$ cat src/rtl/xor_stream_unit.sv
`default_nettype none
// ============================================================================
// Module   : xor_stream_unit
// Purpose  : Streaming WIDTH-bit XOR unit. Each accepted word produces
//            Y = A ^ B one cycle later, behind a valid/ready handshake with a
//            single-entry output register. Results are grouped into frames
//            delimited by in_last or by reaching FRAME_MAX words; when a frame
//            closes, its XOR fold and parity are published with a 1-cycle
//            frame_done pulse.
// Config   : XOR_XNOR_MODE_EN - adds input xnor_mode; when high at accept the
//            word produces Y = ~(A ^ B). Undefined: Y = A ^ B always.
// Ports    : clk, rst_n (sync, active-low)
//            in_valid/in_ready/A/B/in_last     - input stream
//            [xnor_mode]                       - optional per-word inversion
//            out_valid/out_ready/Y/out_last    - output stream
//            frame_xor/frame_parity/frame_done - completed-frame summary
//            word_cnt                          - words accepted in open frame
//            frame_ovf                         - sticky forced-close flag
// Revision : 1.0 - initial release
// ============================================================================
module xor_stream_unit #(
    parameter int  WIDTH     = 8,
    parameter int  FRAME_MAX = 16,
    localparam int CW        = $clog2(FRAME_MAX + 1)
) (
    input  logic             clk,
    input  logic             rst_n,
    input  logic             in_valid,
    output logic             in_ready,
    input  logic [WIDTH-1:0] A,
    input  logic [WIDTH-1:0] B,
    input  logic             in_last,
`ifdef XOR_XNOR_MODE_EN
    input  logic             xnor_mode,
`endif
    output logic             out_valid,
    input  logic             out_ready,
    output logic [WIDTH-1:0] Y,
    output logic             out_last,
    output logic [WIDTH-1:0] frame_xor,
    output logic             frame_parity,
    output logic             frame_done,
    output logic [CW-1:0]    word_cnt,
    output logic             frame_ovf
);

    typedef enum logic [1:0] {
        S_IDLE  = 2'd0,
        S_ACCUM = 2'd1,
        S_DONE  = 2'd2
    } state_t;

    state_t             state, state_d;
    logic [WIDTH-1:0]   acc, acc_d;
    logic [WIDTH-1:0]   y_d, frame_xor_d;
    logic               out_valid_d, out_last_d, frame_parity_d, frame_done_d, frame_ovf_d;
    logic [CW-1:0]      word_cnt_d, cnt_inc;
    logic [WIDTH-1:0]   y_new, acc_new;
    logic               accept, hit_max, close;

    // The output register can take a new word when empty or when its current
    // word retires this cycle. Held low during reset so nothing is accepted.
    assign in_ready = rst_n & (~out_valid | out_ready);
    assign accept   = in_valid & in_ready;

`ifdef XOR_XNOR_MODE_EN
    assign y_new = xnor_mode ? ~(A ^ B) : (A ^ B);
`else
    assign y_new = A ^ B;
`endif

    // word_cnt is zero outside ACCUM, so the increment also covers a frame's
    // first word. It never exceeds FRAME_MAX because reaching it closes.
    assign cnt_inc = word_cnt + CW'(1);
    assign hit_max = (cnt_inc == CW'(FRAME_MAX));
    assign acc_new = (state == S_ACCUM) ? (acc ^ y_new) : y_new;
    assign close   = accept & (in_last | hit_max);

    always_comb begin
        state_d        = state;
        acc_d          = acc;
        y_d            = Y;
        out_valid_d    = out_valid;
        out_last_d     = out_last;
        frame_xor_d    = frame_xor;
        frame_parity_d = frame_parity;
        frame_done_d   = 1'b0;
        word_cnt_d     = word_cnt;
        frame_ovf_d    = frame_ovf;

        if (state == S_DONE) begin
            state_d = S_IDLE;
        end

        if (accept) begin
            y_d         = y_new;
            out_valid_d = 1'b1;
            // A word landing on FRAME_MAX is forced last; any in_last on it
            // is absorbed by the same close.
            out_last_d  = in_last | hit_max;
            if (close) begin
                state_d        = S_DONE;
                frame_xor_d    = acc_new;
                frame_parity_d = ^acc_new;
                frame_done_d   = 1'b1;
                word_cnt_d     = '0;
                acc_d          = '0;
                if (hit_max) begin
                    frame_ovf_d = 1'b1;
                end
            end else begin
                state_d    = S_ACCUM;
                acc_d      = acc_new;
                word_cnt_d = cnt_inc;
            end
        end else if (out_ready) begin
            out_valid_d = 1'b0;
        end
    end

    always_ff @(posedge clk) begin
        if (!rst_n) begin
            state        <= S_IDLE;
            acc          <= '0;
            Y            <= '0;
            out_valid    <= 1'b0;
            out_last     <= 1'b0;
            frame_xor    <= '0;
            frame_parity <= 1'b0;
            frame_done   <= 1'b0;
            word_cnt     <= '0;
            frame_ovf    <= 1'b0;
        end else begin
            state        <= state_d;
            acc          <= acc_d;
            Y            <= y_d;
            out_valid    <= out_valid_d;
            out_last     <= out_last_d;
            frame_xor    <= frame_xor_d;
            frame_parity <= frame_parity_d;
            frame_done   <= frame_done_d;
            word_cnt     <= word_cnt_d;
            frame_ovf    <= frame_ovf_d;
        end
    end

endmodule
`default_nettype wire

$ cat config.mk
export PLATFORM = ihp-sg13g2
export DESIGN_NAME = xor_stream_unit
export DESIGN_NICKNAME = d
export VERILOG_FILES = /design/src/rtl/xor_stream_unit.sv
export SDC_FILE = /design/constraint.sdc
export NUM_CORES = 1
export LEC_CHECK = 0
export ABC_AREA = 1
export BUFFER_PORTS_ARGS = -buffer_cell sg13g2_buf_2
export CORE_MARGIN = 30
export CORE_UTILIZATION = 50
export CTS_CLUSTER_DIAMETER = 80
export CTS_CLUSTER_SIZE = 5
export DETAILED_ROUTE_END_ITERATION = 12
export PLACE_DENSITY = 0.85
export SLEW_MARGIN = 10
export SYNTH_ARGS = -nofsm -noshare
export SYNTH_HDL_FRONTEND = slang
export SYNTH_SLANG_ARGS = --single-unit
$ cat constraint.sdc
create_clock -name clk -period 1.8 [get_ports clk]
set_input_delay 0.18 -clock clk [delete_from_list [all_inputs] [get_ports clk]]
set_output_delay 0.18 -clock clk [all_outputs]
set_load 0.1 [all_outputs]
$ cat ihp-sg13g2_excerpts/config.mk
# Some lines of ihp-sg13g2/config.mk
# A value set with ?= is a default, which the design's own settings replace.
export DONT_USE_CELLS += \
sg13g2_lgcp_1 \
sg13g2_sighold \
sg13g2_slgcp_1 \
sg13g2_dfrbp_2
export IO_PLACER_V ?= Metal2
export IO_PLACER_H ?= Metal3
export CORE_MARGIN ?= 17.5
export PLACE_DENSITY ?= 0.65
export MIN_ROUTING_LAYER    ?= Metal2
export MAX_ROUTING_LAYER    ?= Metal5
$ cat ihp-sg13g2_excerpts/tech.lef
# Some lines of ihp-sg13g2/lef/sg13g2_tech.lef
LAYER Metal2
  TYPE ROUTING ;
  DIRECTION VERTICAL ;
  PITCH 0.48 ;
  WIDTH 0.20 ;
END Metal2
LAYER Metal3
  TYPE ROUTING ;
  DIRECTION HORIZONTAL ;
  PITCH 0.42 ;
  WIDTH 0.20 ;
END Metal3
LAYER Metal4
  TYPE ROUTING ;
  DIRECTION VERTICAL ;
  PITCH 0.48 ;
  WIDTH 0.20 ;
END Metal4
LAYER Metal5
  TYPE ROUTING ;
  DIRECTION HORIZONTAL ;
  PITCH 0.42 ;
  WIDTH 0.20 ;
END Metal5
# Some lines of ihp-sg13g2/lef/sg13g2_stdcell.lef
SITE CoreSite
  CLASS CORE ;
  SIZE 0.48 BY 3.78 ;
END CoreSite
$ cat ihp-sg13g2_excerpts/setRC.tcl
# Some lines of ihp-sg13g2/setRC.tcl
# kohm/um and pF/um, for estimates until the routed wires are extracted.
set_layer_rc -layer Metal2 -resistance 2.53519E-03 -capacitance 1.69121E-04
set_layer_rc -layer Metal3 -resistance 1.54329E-03 -capacitance 1.82832E-04
set_layer_rc -layer Metal4 -resistance 6.31424E-04 -capacitance 1.66454E-04
set_layer_rc -layer Metal5 -resistance 6.84051E-04 -capacitance 8.57431E-05
set_wire_rc -signal -resistance 2.07259E-03 -capacitance 1.73072E-04
set_wire_rc -clock -resistance 2.48603E-03 -capacitance 1.44812E-04
$ cat ihp-sg13g2_excerpts/cells.lib
/* Excerpt of the cell library that the flow read, with its values unchanged. It holds, for a
   selection of cell families, the type with the most total area after synthesis (run 1). It also
   covers part of the worst setup path after layout (run 1). Delay tables are given for some arcs of
   that path. Where several tables fit an arc's edges, the slowest sets its delay; tables that set
   no delay on this path are left out. Other cells, attributes and tables are omitted. */
/* ihp-sg13g2/lib/sg13g2_stdcell_typ_1p20V_25C.lib */
library (sg13g2_stdcell_typ_1p20V_25C) {
  delay_model : table_lookup;
  capacitive_load_unit (1,pf);
  leakage_power_unit : "1pW";
  time_unit : "1ns";
  voltage_unit : "1V";
  input_threshold_pct_fall : 50;
  input_threshold_pct_rise : 50;
  nom_temperature : 25;
  nom_voltage : 1.2;
  output_threshold_pct_fall : 50;
  output_threshold_pct_rise : 50;
  slew_lower_threshold_pct_fall : 20;
  slew_lower_threshold_pct_rise : 20;
  slew_upper_threshold_pct_fall : 80;
  slew_upper_threshold_pct_rise : 80;
  operating_conditions (sg13g2_stdcell_typ_1p20V_25C) {
    process : 1;
    temperature : 25;
    voltage : 1.2;
  }
  lu_table_template (TIMING_DELAY_7x7ds1) {
    variable_1 : input_net_transition;
    variable_2 : total_output_net_capacitance;
  }
  cell (sg13g2_a21oi_1) {
    area : 9.072;
    cell_leakage_power : 114.477;
    pin (Y) {
      direction : "output";
      function : "!((A1*A2)+B1)";
      max_capacitance : 0.3;
    }
    pin (A1) {
      direction : "input";
      capacitance : 0.00301392;
    }
    pin (A2) {
      direction : "input";
      capacitance : 0.00304949;
    }
    pin (B1) {
      direction : "input";
      capacitance : 0.00287829;
    }
  }
  cell (sg13g2_buf_1) {
    area : 7.2576;
    pin (X) {
      direction : "output";
      function : "A";
      max_capacitance : 0.3;
      timing () {
        related_pin : "A";
        timing_sense : positive_unate;
        timing_type : combinational;
        cell_rise (TIMING_DELAY_7x7ds1) {
          index_1 ("0.0186, 0.0966, 0.174, 0.3294, 0.6408, 1.263, 2.5074");
          index_2 ("0.001, 0.0234, 0.039, 0.0648, 0.108, 0.18, 0.3");
          values ( \
            "0.0497009, 0.115315, 0.158891, 0.230819, 0.350969, 0.551218, 0.884669", \
            "0.0829743, 0.149228, 0.192875, 0.26469, 0.385024, 0.585176, 0.91895", \
            "0.103788, 0.170779, 0.214343, 0.286279, 0.406452, 0.606907, 0.940268", \
            "0.132908, 0.202704, 0.246186, 0.317797, 0.437829, 0.63809, 0.971759", \
            "0.172056, 0.249008, 0.292117, 0.363637, 0.483223, 0.683356, 1.01661", \
            "0.224761, 0.315172, 0.358203, 0.429152, 0.5489, 0.747993, 1.08054", \
            "0.295565, 0.406667, 0.45348, 0.525325, 0.64542, 0.845755, 1.1786" \
          );
        }
      }
    }
    pin (A) {
      direction : "input";
      capacitance : 0.00226339;
    }
  }
  cell (sg13g2_dfrbpq_1) {
    area : 48.9888;
    cell_leakage_power : 510.516;
    pin (Q) {
      direction : "output";
      function : "IQ";
      max_capacitance : 0.3;
    }
    pin (CLK) {
      direction : "input";
      capacitance : 0.00276968;
    }
    pin (D) {
      direction : "input";
      capacitance : 0.00141962;
    }
    pin (RESET_B) {
      direction : "input";
      capacitance : 0.00508666;
    }
    ff (IQ,IQN) {
      clear : "RESET_B'";
      clocked_on : "CLK";
      next_state : "D";
    }
  }
  cell (sg13g2_nand2_1) {
    area : 7.2576;
    cell_leakage_power : 81.2456;
    pin (Y) {
      direction : "output";
      function : "!(A*B)";
      max_capacitance : 0.3;
    }
    pin (A) {
      direction : "input";
      capacitance : 0.00288593;
    }
    pin (B) {
      direction : "input";
      capacitance : 0.00297812;
    }
  }
  cell (sg13g2_nor2b_2) {
    area : 12.7008;
    pin (Y) {
      direction : "output";
      function : "!(A+!B_N)";
      max_capacitance : 0.6;
      timing () {
        related_pin : "A";
        timing_sense : negative_unate;
        timing_type : combinational;
        cell_fall (TIMING_DELAY_7x7ds1) {
          index_1 ("0.0186, 0.0966, 0.174, 0.3294, 0.6408, 1.263, 2.5074");
          index_2 ("0.001, 0.0468, 0.078, 0.1296, 0.216, 0.36, 0.6");
          values ( \
            "0.0200522, 0.0762119, 0.112291, 0.171912, 0.271965, 0.438044, 0.715133", \
            "0.0392955, 0.122412, 0.161426, 0.222074, 0.321781, 0.488043, 0.765435", \
            "0.0494213, 0.157155, 0.202748, 0.268606, 0.370846, 0.537196, 0.814311", \
            "0.06187, 0.209249, 0.267419, 0.347226, 0.46118, 0.633665, 0.911071", \
            "0.0779327, 0.285803, 0.365152, 0.469308, 0.611523, 0.81034, 1.10478", \
            "0.0969394, 0.391791, 0.504998, 0.648573, 0.839886, 1.09313, 1.44283", \
            "0.116019, 0.526807, 0.692118, 0.90115, 1.1668, 1.51546, 1.96978" \
          );
        }
      }
    }
    pin (A) {
      direction : "input";
      capacitance : 0.00567165;
    }
    pin (B_N) {
      direction : "input";
      capacitance : 0.00268047;
    }
  }
  cell (sg13g2_xnor2_1) {
    area : 14.5152;
    cell_leakage_power : 194.767;
    pin (Y) {
      direction : "output";
      function : "!(A^B)";
      max_capacitance : 0.3;
      timing () {
        related_pin : "A";
        timing_sense : positive_unate;
        timing_type : combinational;
        when : "B";
        cell_fall (TIMING_DELAY_7x7ds1) {
          index_1 ("0.0186, 0.0966, 0.174, 0.3294, 0.6408, 1.263, 2.5074");
          index_2 ("0.001, 0.0234, 0.039, 0.0648, 0.108, 0.18, 0.3");
          values ( \
            "0.071193, 0.16795, 0.232227, 0.338121, 0.51493, 0.809684, 1.30039", \
            "0.106734, 0.203694, 0.26812, 0.374088, 0.551458, 0.84564, 1.33683", \
            "0.130174, 0.227612, 0.291968, 0.397946, 0.575111, 0.869976, 1.36067", \
            "0.163839, 0.262362, 0.326809, 0.43271, 0.609731, 0.904456, 1.39557", \
            "0.210486, 0.31224, 0.376005, 0.482153, 0.658833, 0.953468, 1.44452", \
            "0.269102, 0.378545, 0.442499, 0.54727, 0.723865, 1.01858, 1.50942", \
            "0.341313, 0.465667, 0.529794, 0.635591, 0.811128, 1.10565, 1.59615" \
          );
        }
      }
    }
    pin (A) {
      direction : "input";
      capacitance : 0.00562179;
    }
    pin (B) {
      direction : "input";
      capacitance : 0.00508831;
    }
  }
}
After elaboration in Yosys (flattened, before gate mapping). Cells that the tools add are included.

Add/sub/neg operators: 1. Multiply operators: 0. Divide/modulo/power cells: 0. $lt $le $gt $ge: 0. Eq/ne operators: 3. Shift-type cells: 0. Multiplexer cells: 9. Bitwise logic cells: 8. Reductions and logical operators: 6.

Operator list (number): $mux W8 (2); $xor A8 B8 Y8 (2); $reduce_xor A8 Y1 (1); $mux W2 (3); $add A5 B1 Y5 const B (1); $eq A5 B5 Y1 const B (1); $mux W5 (1); $reduce_and A2 Y1 (2); $reduce_bool A2 Y1 (2); $and A1 B1 Y1 (3); $mux W1 (3); $reduce_and A3 Y1 (1); $eq A2 B1 Y1 const B (1); $eq A2 B2 Y1 const B (1); $or A1 B1 Y1 (2); $not A1 Y1 (1).

Flip-flop bits (word level): 36. Bits in latches: 0. Memory bits (writable): 0. Bits in read-only memories: 0. Input port bits: 21. Output and inout port bits: 27. Word-level logic and storage cells: 37. Memories: 0.

Longest topological paths before layout. Gate-level depths: netlist (run 1).

Word-level depth: 7. Mapped depth: 13. Depth with buffers taken out: 13.

Worst setup path before layout (run 1). No wires, ideal clock.

Kind: register to register. From: register out_valid. To: register frame_xor[6]. Library setup time: 0.126 ns. Arrival time: 1.537 ns. Data required time: 1.674 ns. Path slack: 0.137 ns. Cell stages (with the launch flop): 7. Buffers on the path: 1. Clock period less this slack: 1.663 ns. Cells stage by stage: dfrbpq_1 > a21oi_2 > nand2_2 > nor2_2 > buf_8 > o21ai_1 > a21oi_1.

Longest elaborated chain between the ends: 6.

Ends and longest elaborated chain: start: declaration (RTL line 36) `output logic out_valid,`; start signal: assignment (RTL line 137) `out_valid <= out_valid_d;`; $not A1 Y1 (*) (RTL line 63) `assign in_ready = rst_n & (~out_valid | out_ready);`; $or A1 B1 Y1 (*) (RTL line 63); $and A1 B1 Y1 (*) (RTL line 63); named net in_ready (RTL line 29) `output logic in_ready,`; $and A1 B1 Y1 (*) (RTL line 64) `assign accept = in_valid & in_ready;`; $and A1 B1 Y1 (RTL line 77) `assign close = accept & (in_last | hit_max);`; $reduce_and A2 Y1 (no source line) (*); end signal: assignment (RTL line 139) `frame_xor <= frame_xor_d;`; end: declaration (RTL line 40) `output logic [WIDTH-1:0] frame_xor,`.

The timed path passes the listed nets; every way through them passes the cells marked *. A chain may end at the register's enable or synchronous reset.

Worst setup path after layout (run 1).
From: register state[0]. To: register frame_parity.

Longest elaborated chain between the ends: 3.

Ends and longest elaborated chain: start: declaration (RTL line 53) `state_t state, state_d;`; start signal: assignment (RTL line 134) `state <= state_d;`; $eq A2 B1 Y1 (RTL line 76) `assign acc_new = (state == S_ACCUM) ? (acc ^ y_new) : y_new;`; $mux W8 (RTL line 76); $reduce_xor A8 Y1 (RTL line 104) `frame_parity_d = ^acc_new;`; end signal: assignment (RTL line 140) `frame_parity <= frame_parity_d;`; end: declaration (RTL line 41) `output logic frame_parity,`.

No other way between the ends.

The excerpt's cells in the synthesized netlist (run 1).
Cells by type: dfrbpq_1 (number 36, area of all instances 1763.6 um^2); nand2_1 (number 36, area of all instances 261.3 um^2); a21oi_1 (number 26, area of all instances 235.9 um^2); xnor2_1 (number 16, area of all instances 232.2 um^2); nor2b_2 (number 5, area of all instances 63.5 um^2); buf_1 (number 4, area of all instances 29.0 um^2); other types (19) (number 98, area of all instances 979.5 um^2); all cells (number 221, area of all instances 3565.1 um^2).

Slew, load and delay along the final worst setup path (run 1). With extracted wires. A load is pins plus wire; the timer also models wire resistance, so a delay can differ from the table's value at that load.

Kind: register to register. Launch clock arrival: 0.2253 ns.

Arcs: dfrbpq_1 (arc CLK->Q, edges rise->rise, wire delay to the input 0.0000 ns, slew at the input 0.0392 ns, load capacitance 0.0272 pF, cell delay 0.2419 ns, arrival at the output 0.4672 ns); buf_1 (arc A->X, edges rise->rise, wire delay to the input 0.0003 ns, slew at the input 0.1160 ns, load capacitance 0.0409 pF, cell delay 0.2027 ns, arrival at the output 0.6702 ns); nand3_1 (arc C->Y, edges rise->fall, wire delay to the input 0.0016 ns, slew at the input 0.1720 ns, load capacitance 0.0127 pF, cell delay 0.1780 ns, arrival at the output 0.8498 ns); nand2_1 (arc B->Y, edges fall->rise, wire delay to the input 0.0002 ns, slew at the input 0.1332 ns, load capacitance 0.0044 pF, cell delay 0.0727 ns, arrival at the output 0.9227 ns); nand2_1 (arc B->Y, edges rise->fall, wire delay to the input 0.0000 ns, slew at the input 0.0521 ns, load capacitance 0.0123 pF, cell delay 0.0953 ns, arrival at the output 1.0180 ns); nand2_1 (arc B->Y, edges fall->rise, wire delay to the input 0.0002 ns, slew at the input 0.0816 ns, load capacitance 0.0037 pF, cell delay 0.0566 ns, arrival at the output 1.0748 ns); nand2_1 (arc B->Y, edges rise->fall, wire delay to the input 0.0000 ns, slew at the input 0.0408 ns, load capacitance 0.0128 pF, cell delay 0.0930 ns, arrival at the output 1.1678 ns); xnor2_1 (arc A->Y, edges fall->fall, wire delay to the input 0.0001 ns, slew at the input 0.0849 ns, load capacitance 0.0048 pF, cell delay 0.1178 ns, arrival at the output 1.2857 ns); nand2_1 (arc A->Y, edges fall->rise, wire delay to the input 0.0000 ns, slew at the input 0.0522 ns, load capacitance 0.0045 pF, cell delay 0.0433 ns, arrival at the output 1.3290 ns); nand2_1 (arc A->Y, edges rise->fall, wire delay to the input 0.0000 ns, slew at the input 0.0342 ns, load capacitance 0.0053 pF, cell delay 0.0534 ns, arrival at the output 1.3825 ns); nor2b_1 (arc A->Y, edges fall->rise, wire delay to the input 0.0000 ns, slew at the input 0.0544 ns, load capacitance 0.0083 pF, cell delay 0.0911 ns, arrival at the output 1.4736 ns); nor2b_2 (arc A->Y, edges rise->fall, wire delay to the input 0.0001 ns, slew at the input 0.0890 ns, load capacitance 0.0057 pF, cell delay 0.0457 ns, arrival at the output 1.5195 ns).

Arrival time: 1.5195 ns. Data required time: 1.9183 ns. Path slack: 0.3988 ns.

==> results of run 1 <==
## synthesized netlist by cell type
cell type / n / area [um2]
a22oi_1: 6 / 65.09
a221oi_1: 1 / 14.52
nor2_1: 18 / 130.6
nor3_2: 1 / 16.33
a21oi_1: 26 / 235.9
inv_1: 10 / 54.43
xnor2_1: 16 / 232.2
nor2b_1: 3 / 27.22
buf_1: 4 / 29.03
o21ai_1: 16 / 145.2
nor3_1: 4 / 36.29
inv_4: 2 / 21.77
nand3_1: 8 / 72.58
dfrbpq_1: 36 / 1764
nor2b_2: 5 / 63.50
inv_2: 1 / 7.258
buf_16: 1 / 45.36
tiehi: 1 / 7.258
a21oi_2: 1 / 14.52
xor2_1: 11 / 159.7
nand2_1: 36 / 261.3
buf_2: 2 / 18.14
nor2_2: 1 / 10.89
buf_8: 1 / 23.59
nand2_2: 10 / 108.9
## where the power goes
group,switching [mW],internal (mW)
Combinational,0.218,0.0908
Clock,0.192,0.190
Sequential,0.0145,1.12
## cell families after synthesis
group | after synthesis | share of synthesized area
other | 1 | 0.002036
flip-flops | 36 | 0.4947
AO/OA/AOI/OAI | 50 | 0.1333
XOR/XNOR | 27 | 0.1099
buffers and inverters | 21 | 0.05598
AND/OR/NAND/NOR | 86 | 0.2041
## metal layers
metal | up-vias | track usage
Metal5 | - | 0
Metal1 | 918 | -
Metal3 | 34 | 0.07103
Metal4 | 0 | 0
Metal2 | 731 | 0.1333
## final cells by class
| cell class | instances | area share |
|---|---|---|
| inverters | 13 | 0.01910 |
| repair buffers | 59 | 0.1175 |
| clock buffers | 9 | 0.02990 |
| clock inverters | 4 | 0.004983 |
| multi-input cells | 163 | 0.3650 |
| flip-flops and latches | 36 | 0.4037 |
| tie cells | 36 | 0.05980 |
## path summary, 6_finish.rpt
| path | end | slack, ns |
|---|---|---|
| setup / recovery | frame_parity | 0.40 |
| hold / removal | word_cnt[4] | 0.10 |
| setup reg to reg | frame_parity | 0.40 |
| hold reg to reg | frame_ovf | 0.31 |
## sequential cells by signal, indices dropped and copies added, names as in the netlist
name and cells:
out_last 1, frame_parity 1, out_valid 1, acc 8, frame_ovf 1, frame_done 1
Y 8, state 2, word_cnt 5, frame_xor 8
## worst register-to-register path, stage by stage (launching register included)
cell and delay [ns]:
dfrbpq_1 0.24, buf_1 0.20, nand3_1 0.18, nand2_1 0.07, nand2_1 0.10, nand2_1 0.06, nand2_1 0.09, xnor2_1 0.12
nand2_1 0.04, nand2_1 0.05, nor2b_1 0.09, nor2b_2 0.05
==> flow_metrics.tcl, run 1 <==
set metrics [dict create \
    outcome "finished clean" \
    clkTransAtPathRegs_ns 0.04 \
    grt_max_degree 9 \
    root_buffer "buf_4" \
    fin_worst_skew_ns 0.005022 \
    ios 48 \
    clkSinkCount 36 \
    hp-class "input pin to flop" \
    p_per_area_nw_per_um2 418.5 \
    startpoint_type "flop" \
    period_minus_slack_ns 1.401 \
    dr_wl_metal4_um 157 \
    netlist_area_um2 3565 \
    final_common_cell "buf_2" \
    pre_cts_ws_ns 0.4203 \
    antenna_found_initial 0 \
    cp-startpoint "state[0]" \
    wl_metal3_um 2893 \
    wl_um 7217 \
    dpl.cell_count 307 \
    end_kind "flop" \
    fin_area_um2 4369 \
    drt-pass1-iter-count 4 \
    cpPeakStageDelay_ns 0.24 \
    vdd_drop_max_mv 3.868 \
    overflow 0 \
    cp_num_buf_inv 1 \
    portBuffers 47 \
    routed.top_layer "Metal4" \
    antenna_left 0 \
    layout-drive-gt1-share 0.2406 \
    insertion_delay_ns 0.23 \
    num_antenna_cells 0 \
    hold_path.startpoint "in_last" \
    drc 0 \
    worstReg2RegStart "state[0]" \
    finalPower_mw 1.829 \
    die_area_um2 20860 \
    vias_per_cell 5.259 \
    cap_violations 0 \
    nFillCells 399 \
    place_hpwl_um 5883 \
    multi_input_area_um2 1595 \
    place_congestion 0.5004 \
    fp-row-count 22 \
    drv_fanout 0 \
    groute.usage.overall 0.04929 \
    grt_pass1_wl_um 11530 \
    fin_util 0.6255 \
    tns_ns 0 \
    vias 1683 \
    syn_inst 221 \
    die_w_um 144.4 \
    wl_per_cell_um 22.55 \
    cts_buffer_depth 2 \
    ys_warn_count 1 \
    worstPathCellList "buf_1 -> nand3_1 -> nand2_1 -> nand2_1 -> nand2_1 -> nand2_1 -> xnor2_1 -> nand2_1 -> nand2_1 -> nor2b_1 -> nor2b_2" \
    die_h_um 144.4 \
    cp.arrival_ns 1.52 \
    holdPathStages 2 \
    wl_metal2_um 4166 \
    fin_hold_ws_ns 0.1013 \
    seq_area_frac_synth 0.4947 \
    finalCritPeriodShare 0.7785 \
    crit_slowest_cell "dfrbpq_1" \
    rsz0062_at_grt "no" \
    cpMostUsedCell "nand2_1" \
    cp.depth 11 \
    numCtsBuffers 9 \
    finalMaxSlewViolations 0 \
    final-seq-area_um2 1764 \
    areaGrowthSynthToFinish_pct 22.54 \
    stdcell_count 320 \
    cp_top_family "simple AND/OR/NAND/NOR gates" \
    layout_common_cells "buf_2 (47), dfrbpq_1 (36), tiehi (36), nand2_1 (36), a21oi_1 (26)" \
    worstPathRequired_ns 1.92 \
    tightest_slew_ns 0.2322 \
    cts_setup_buffers 0 \
    setup_violations 0 \
    post_cts_resized 0 \
    syn_avg_cell_area_um2 16.13 \
    hold_viol_final 0 \
    fmax_ghz 0.7137 \
    hold_buffers 0 \
    cts-htree-levels 3 \
    reg2regPathDepth 11 \
    num_tap_cells 0 \
    fin_ws_ns 0.3988 \
    grt_pass1_vias 1773 \
    cts_tree "done" \
    coreArea_um2 6985 \
    synth_cell_types 25 \
    worst-setup-path-type "flop to flop" \
    worst_slew_margin_rel 0.9074 \
    drt_iter0_drc 136 \
    crit_fanout 6 \
    start_util 0.5104 \
    nets 339 \
    ys_seq_elements 36 \
    place_area_um2 4217 \
    leakage_nw 177.6 \
]
Note: power is estimated with default switching activity, not from simulation.
==> inputs of run 2 (changes only) <==
--- a/config.mk
+++ b/config.mk
@@ -5,14 +5,14 @@
 export SDC_FILE = /design/constraint.sdc
 export NUM_CORES = 1
 export LEC_CHECK = 0
-export ABC_AREA = 1
+export ABC_AREA = 0
 export BUFFER_PORTS_ARGS = -buffer_cell sg13g2_buf_2
 export CORE_MARGIN = 30
-export CORE_UTILIZATION = 50
+export CORE_UTILIZATION = 48
 export CTS_CLUSTER_DIAMETER = 80
 export CTS_CLUSTER_SIZE = 5
 export DETAILED_ROUTE_END_ITERATION = 12
-export PLACE_DENSITY = 0.85
+export PLACE_DENSITY = 0.87
 export SLEW_MARGIN = 10
 export SYNTH_ARGS = -nofsm -noshare
 export SYNTH_HDL_FRONTEND = slang
==> constraint.sdc (replaced) <==
create_clock -name clk -period 1.13 [get_ports clk]
set_input_delay 0.113 -clock clk [delete_from_list [all_inputs] [get_ports clk]]
set_output_delay 0.113 -clock clk [all_outputs]
set_load 0.1 [all_outputs]
==> flow_metrics.tcl, run 2 <==
set metrics [dict create \
    cp_num_buf_inv 0 \
    worstPathCellList "nand3b_1 -> xnor2_1 -> xnor2_1 -> xnor2_1 -> xnor2_1 -> a21oi_1" \
    crit_fanout 4 \
    synthTopCellsByArea "dfrbpq_1 (53%), a21oi_1 (7.4%), xnor2_1 (6.6%), nand2_1 (4.6%), nor2_1 (3.9%)" \
    layout-drive-gt1-share 0.2415 \
    grt_max_degree 9 \
    hold_viol_final 0 \
    worst-setup-path-type "flop to flop" \
    syn_avg_cell_area_um2 16.81 \
    synth_top_area_cell "dfrbpq_1" \
    worstPathRequired_ns 1.24 \
    nFillCells 322 \
    die_area_um2 20460 \
    p_per_area_nw_per_um2 651.3 \
    seq_area_frac_synth 0.5326 \
    fin_worst_skew_ns 0.006848 \
    clkPwrFrac 0.224 \
    cts-htree-levels 3 \
    cts_buffer_depth 2 \
    tightest_slew_ns 0.2249 \
    fin_area_um2 4469 \
    comb_power_share 0.157 \
    cap_violations 0 \
    place_area_um2 4199 \
    ios 48 \
    ys_warn_count 1 \
    antenna_left 0 \
    areaGrowthSynthToFinish_pct 34.96 \
    hp-class "input pin to flop" \
    insertion_delay_ns 0.22 \
    clkTransAtPathRegs_ns 0.05 \
    netlist_area_um2 3311 \
    die_h_um 143.1 \
    fp-row-count 21 \
    layout_common_cells "buf_2 (50), tiehi (36), buf_1 (32)" \
    numCtsBuffers 9 \
    grt_pass1_wl_um 10680 \
    startpoint_type "flop" \
    syn_inst 197 \
    antenna_found_initial 0 \
    nets 339 \
    vias_per_cell 5.384 \
    ys.flop_type "dfrbpq_1" \
    root_buffer "buf_4" \
    dpl.cell_count 300 \
    fin_util 0.6819 \
    ys_top_cells_by_count "dfrbpq_1 (36), a21oi_1 (27), nand2_1 (21), nor2_1 (18), xnor2_1 (15)" \
    hold_buffers 0 \
    finalMaxSlewViolations 0 \
    multi_input_area_um2 1397 \
    ys_seq_elements 36 \
    final_common_cell "buf_2" \
    wl_per_cell_um 23.21 \
    wl_um 7496 \
    yosysMostFrequentCell "dfrbpq_1" \
    fin_hold_ws_ns 0.08648 \
    pwr-share-seq 0.619 \
    cpMostUsedCell "xnor2_1" \
    synth_top_area_frac 0.5326 \
    top_regs "Y: 8 flops, acc: 8 flops, frame_xor: 8 flops" \
    cpPeakStageDelay_ns 0.23 \
    p_switching_mw 0.6424 \
    stdcell_count 323 \
    num_tap_cells 0 \
    vias 1739 \
    outcome "finished, violations left" \
    num_antenna_cells 0 \
    place_congestion 0.5486 \
    die_w_um 143.1 \
    rsz0062_at_grt "yes" \
    finalPower_mw 2.911 \
    dr_wl_metal4_um 240 \
    setup_violations 1 \
    grt_pass1_vias 1700 \
    power.internal_mw 2.268 \
    violations "setup timing" \
    wl_metal2_um 4123 \
    drv_fanout 0 \
    cp_top_family "XOR/XNOR gates" \
    drt-pass1-iter-count 4 \
    coreArea_um2 6554 \
    groute.usage.overall 0.04785 \
    vdd_drop_max_mv 3.856 \
    cts_tree "done" \
    clkSinkCount 36 \
    crit_slowest_cell "dfrbpq_2" \
    fmax_ghz 0.8688 \
    fin_ws_ns -0.02107 \
    drt_iter0_drc 106 \
    overflow 0 \
    wl_metal3_um 3104 \
    worst_slew_margin_rel 0.9103 \
    place_hpwl_um 5867 \
    drc 0 \
    p_sw_frac 0.2207 \
    final-seq-area_um2 1778 \
    cp.arrival_ns 1.26 \
    finalCritPeriodShare 1.019 \
    end_kind "flop" \
    portBuffers 47 \
    leakage_nw 155.7 \
    synth_cell_types 24 \
    start_util 0.5053 \
    period_minus_slack_ns 1.151 \
]
## run 2: cell count changes in the layout (fill, tap and decap cells not counted), sizes merged, moves of 2 or more
cell | previous run | this run
nand3b | 0 | 8
buf | 68 | 99
a22oi | 6 | 1
o21ai | 16 | 12
inv | 17 | 10
a21o | 0 | 2
nor2b | 8 | 2
xor2 | 11 | 8
nand2b | 0 | 2
and3 | 0 | 2
nand2 | 46 | 21
nand3 | 8 | 14
## run 2: worst paths after layout
| check | from | end | slack (ns) | cells after the start |
|---|---|---|---|---|
| max reg2reg | state[0] | frame_parity | -0.02 | 6 |
| min reg2reg | word_cnt[4] | word_cnt[4] | 0.29 | 2 |
| min | in_valid | out_valid | 0.09 | 3 |
| max | state[0] | frame_parity | -0.02 | 6 |
## run 2: final cells by class
| class | count | area share |
|---|---|---|
| timing repair buffer | 87 | 0.1847 |
| inverter | 6 | 0.007308 |
| clock inverter | 4 | 0.004872 |
| tie | 36 | 0.05847 |
| clock buffer | 12 | 0.03410 |
| sequential | 36 | 0.3979 |
| multi-input combinational | 142 | 0.3126 |
## run 2: per-stage QoR
| step | setup slack, ns | TNS (ns) |
|---|---|---|
| after detailed placement | -0.001228 | -0.001228 |
| after global placement | 0.07191 | 0 |
| final | -0.02107 | -0.02107 |
| after CTS | 0.004378 | 0 |
| after global routing | -0.1103 | -0.1103 |
| after floorplan | 0.005464 | 0 |
## run 2: cells by family after synthesis
kind of cell / synth area share
flip-flops: 0.5326
AND/OR/NAND/NOR: 0.1989
AO/OA/AOI/OAI: 0.1222
other: 0.002192
XOR/XNOR: 0.1008
buffers and inverters: 0.04329
## run 2: layer usage
layer   part of all wire  global-route usage
Metal2              0.55              0.1216
Metal3              0.41             0.07499
Metal4             0.032                   0
Metal5            0.0037                   0
## run 2: power by group through the flow
stage,registers (mW),clock network [mW],logic (mW)
5_1_grt,1.80,0.718,0.488
3_3_place_gp,1.82,0,0.427
4_1_cts,1.80,0.663,0.438
6_report,1.80,0.652,0.456
2_1_floorplan,1.95,0,0.181
3_5_place_dp,1.82,0,0.437
## run 2: what timing repair did
item                       in CTS  in global routing
resized for setup               2                  5
pin swaps                       0                  5
setup endpoints to repair       1                  4
setup buffers                   0                  7
hold endpoints to repair        0                  0
## run 2: worst reg2reg max path, stage delays in order (launching register included)
cell and delay (ns):
dfrbpq_2 0.23, nand3b_1 0.13, xnor2_1 0.19, xnor2_1 0.15, xnor2_1 0.15, xnor2_1 0.12, a21oi_1 0.07
==> inputs of run 3 (changes only) <==
--- a/config.mk
+++ b/config.mk
@@ -8,11 +8,11 @@
 export ABC_AREA = 0
 export BUFFER_PORTS_ARGS = -buffer_cell sg13g2_buf_2
 export CORE_MARGIN = 30
-export CORE_UTILIZATION = 48
+export CORE_UTILIZATION = 50
 export CTS_CLUSTER_DIAMETER = 80
 export CTS_CLUSTER_SIZE = 5
 export DETAILED_ROUTE_END_ITERATION = 12
-export PLACE_DENSITY = 0.87
+export PLACE_DENSITY = 0.86
 export SLEW_MARGIN = 10
 export SYNTH_ARGS = -nofsm -noshare
 export SYNTH_HDL_FRONTEND = slang
==> constraint.sdc (replaced) <==
create_clock -name clk -period 1.5 [get_ports clk]
set_input_delay 0.15 -clock clk [delete_from_list [all_inputs] [get_ports clk]]
set_output_delay 0.15 -clock clk [all_outputs]
set_load 0.1 [all_outputs]
==> flow_metrics.tcl, run 3 (synthesized netlist as in run 2, its figures left out) <==
set metrics [dict create \
    hp-class "input pin to flop" \
    root_buffer "buf_4" \
    worst_slew_margin_rel 0.9047 \
    place_congestion 0.5353 \
    drt-pass1-iter-count 4 \
    die_h_um 141.4 \
    fin_worst_skew_ns 0.005087 \
    worst-setup-path-type "flop to flop" \
    post_cts_resized 0 \
    drv_fanout 0 \
    antenna_found_initial 0 \
    outcome "finished clean" \
    nets 318 \
    antenna_left 0 \
    num_antenna_cells 0 \
    ios 48 \
    start_util 0.5142 \
    tightest_slew_ns 0.2390 \
    portBuffers 47 \
    cp.arrival_ns 1.45 \
    cap_violations 0 \
    crit_slowest_cell "xnor2_1" \
    finalMaxSlewViolations 0 \
    finalCritPeriodShare 0.8938 \
    clkTransAtPathRegs_ns 0.04 \
    die_area_um2 19990 \
    grt_pass1_vias 1617 \
    p_per_area_nw_per_um2 504.1 \
    place_hpwl_um 5547 \
    overflow 0 \
    worstPathRequired_ns 1.61 \
    grt_max_degree 9 \
    crit_fanout 8 \
    clkSinkCount 36 \
    wl_metal2_um 3770 \
    fp-row-count 21 \
    wl_per_cell_um 22.83 \
    vias_per_cell 5.174 \
    finalPower_mw 2.120 \
    num_tap_cells 0 \
    layout-drive-gt1-share 0.2040 \
    numCtsBuffers 9 \
    worstPathCellList "buf_1 -> nand3b_1 -> xnor2_1 -> xnor2_1 -> xnor2_1 -> xnor2_1 -> a21oi_1" \
    drc 0 \
    wl_metal3_um 2893 \
    cp_num_buf_inv 1 \
    cpPeakStageDelay_ns 0.21 \
    cts-htree-levels 3 \
    wl_um 6826 \
    startpoint_type "flop" \
    final_common_cell "buf_2" \
    rsz0062_at_grt "no" \
    groute.usage.overall 0.04810 \
    cts_setup_buffers 0 \
    hold_viol_final 0 \
    setup_violations 0 \
    leakage_nw 158.9 \
    drt_iter0_drc 70 \
    cpMostUsedCell "xnor2_1" \
    end_kind "flop" \
    cts_tree "done" \
    tns_ns 0 \
    top_regs "Y: 8 flops, acc: 8 flops, frame_xor: 8 flops" \
    grt_pass1_wl_um 10480 \
    layout_common_cells "buf_2 (48), dfrbpq_1 (36), tiehi (36)" \
    nFillCells 332 \
    vias 1547 \
    fmax_ghz 0.7459 \
    insertion_delay_ns 0.23 \
    cts_buffer_depth 2 \
    cp_top_family "XOR/XNOR gates" \
    hold_buffers 0 \
    coreArea_um2 6439 \
    die_w_um 141.4 \
    period_minus_slack_ns 1.341 \
    areaGrowthSynthToFinish_pct 27.01 \
    vdd_drop_max_mv 4.018 \
    dr_wl_metal4_um 161 \
]
[run 3: changes by cell type in the layout (fill, tap and decap cells not counted), sizes merged]
cell and delta:
buf -24
[run 3: path summary, 6_finish.rpt]
check            endpoint       from  cells past startpoint  slack [ns]
max          frame_parity   state[0]                      7        0.16
max reg2reg  frame_parity   state[0]                      7        0.16
min             out_valid   in_valid                      3        0.10
min reg2reg     frame_ovf  frame_ovf                      2        0.30
[run 3: layout make-up]
class / count / area, um2 / share of cell area
Tie cell: 36 / 261.3 / 0.06212
Sequential cell: 36 / 1764 / 0.4193
Clock inverter: 4 / 21.77 / 0.005177
Multi-Input combinational cell: 142 / 1397 / 0.3322
Inverter: 6 / 32.66 / 0.007765
Clock buffer: 9 / 130.6 / 0.03106
Timing Repair Buffer: 66 / 598.8 / 0.1424
[run 3: tightest hold or removal path: stages]
cell,delay (ns)
buf_2,0.07
inv_1,0.03
a21oi_1,0.05
[run 3: per-stage QoR]
step	util	setup slack, ns	cell area, um2	cells	hold WS (ns)
after floorplan	-	0.1698	3565	232	0.2356
after global placement	0.6295	0.3160	4053	286	0.2735
after detailed placement	0.6295	0.2180	4053	286	0.2904
after CTS	0.6531	0.1811	4206	299	0.09459
after global routing	0.6531	0.05443	4206	299	0.09598
final	0.6531	0.1593	4206	299	0.1037
[run 3: routing by layer]
layer   share of wire  up-vias  track usage
Metal4          0.024        0            0
Metal2           0.55      657       0.1229
Metal3           0.42       33      0.07488
Metal5              0        -            0
Metal1              -      857            -
[run 3: where the power goes]
part	switching, mW	internal, mW
sequential	0.0122	1.34
combinational	0.221	0.0948
clock	0.222	0.227
total	0.455	1.66
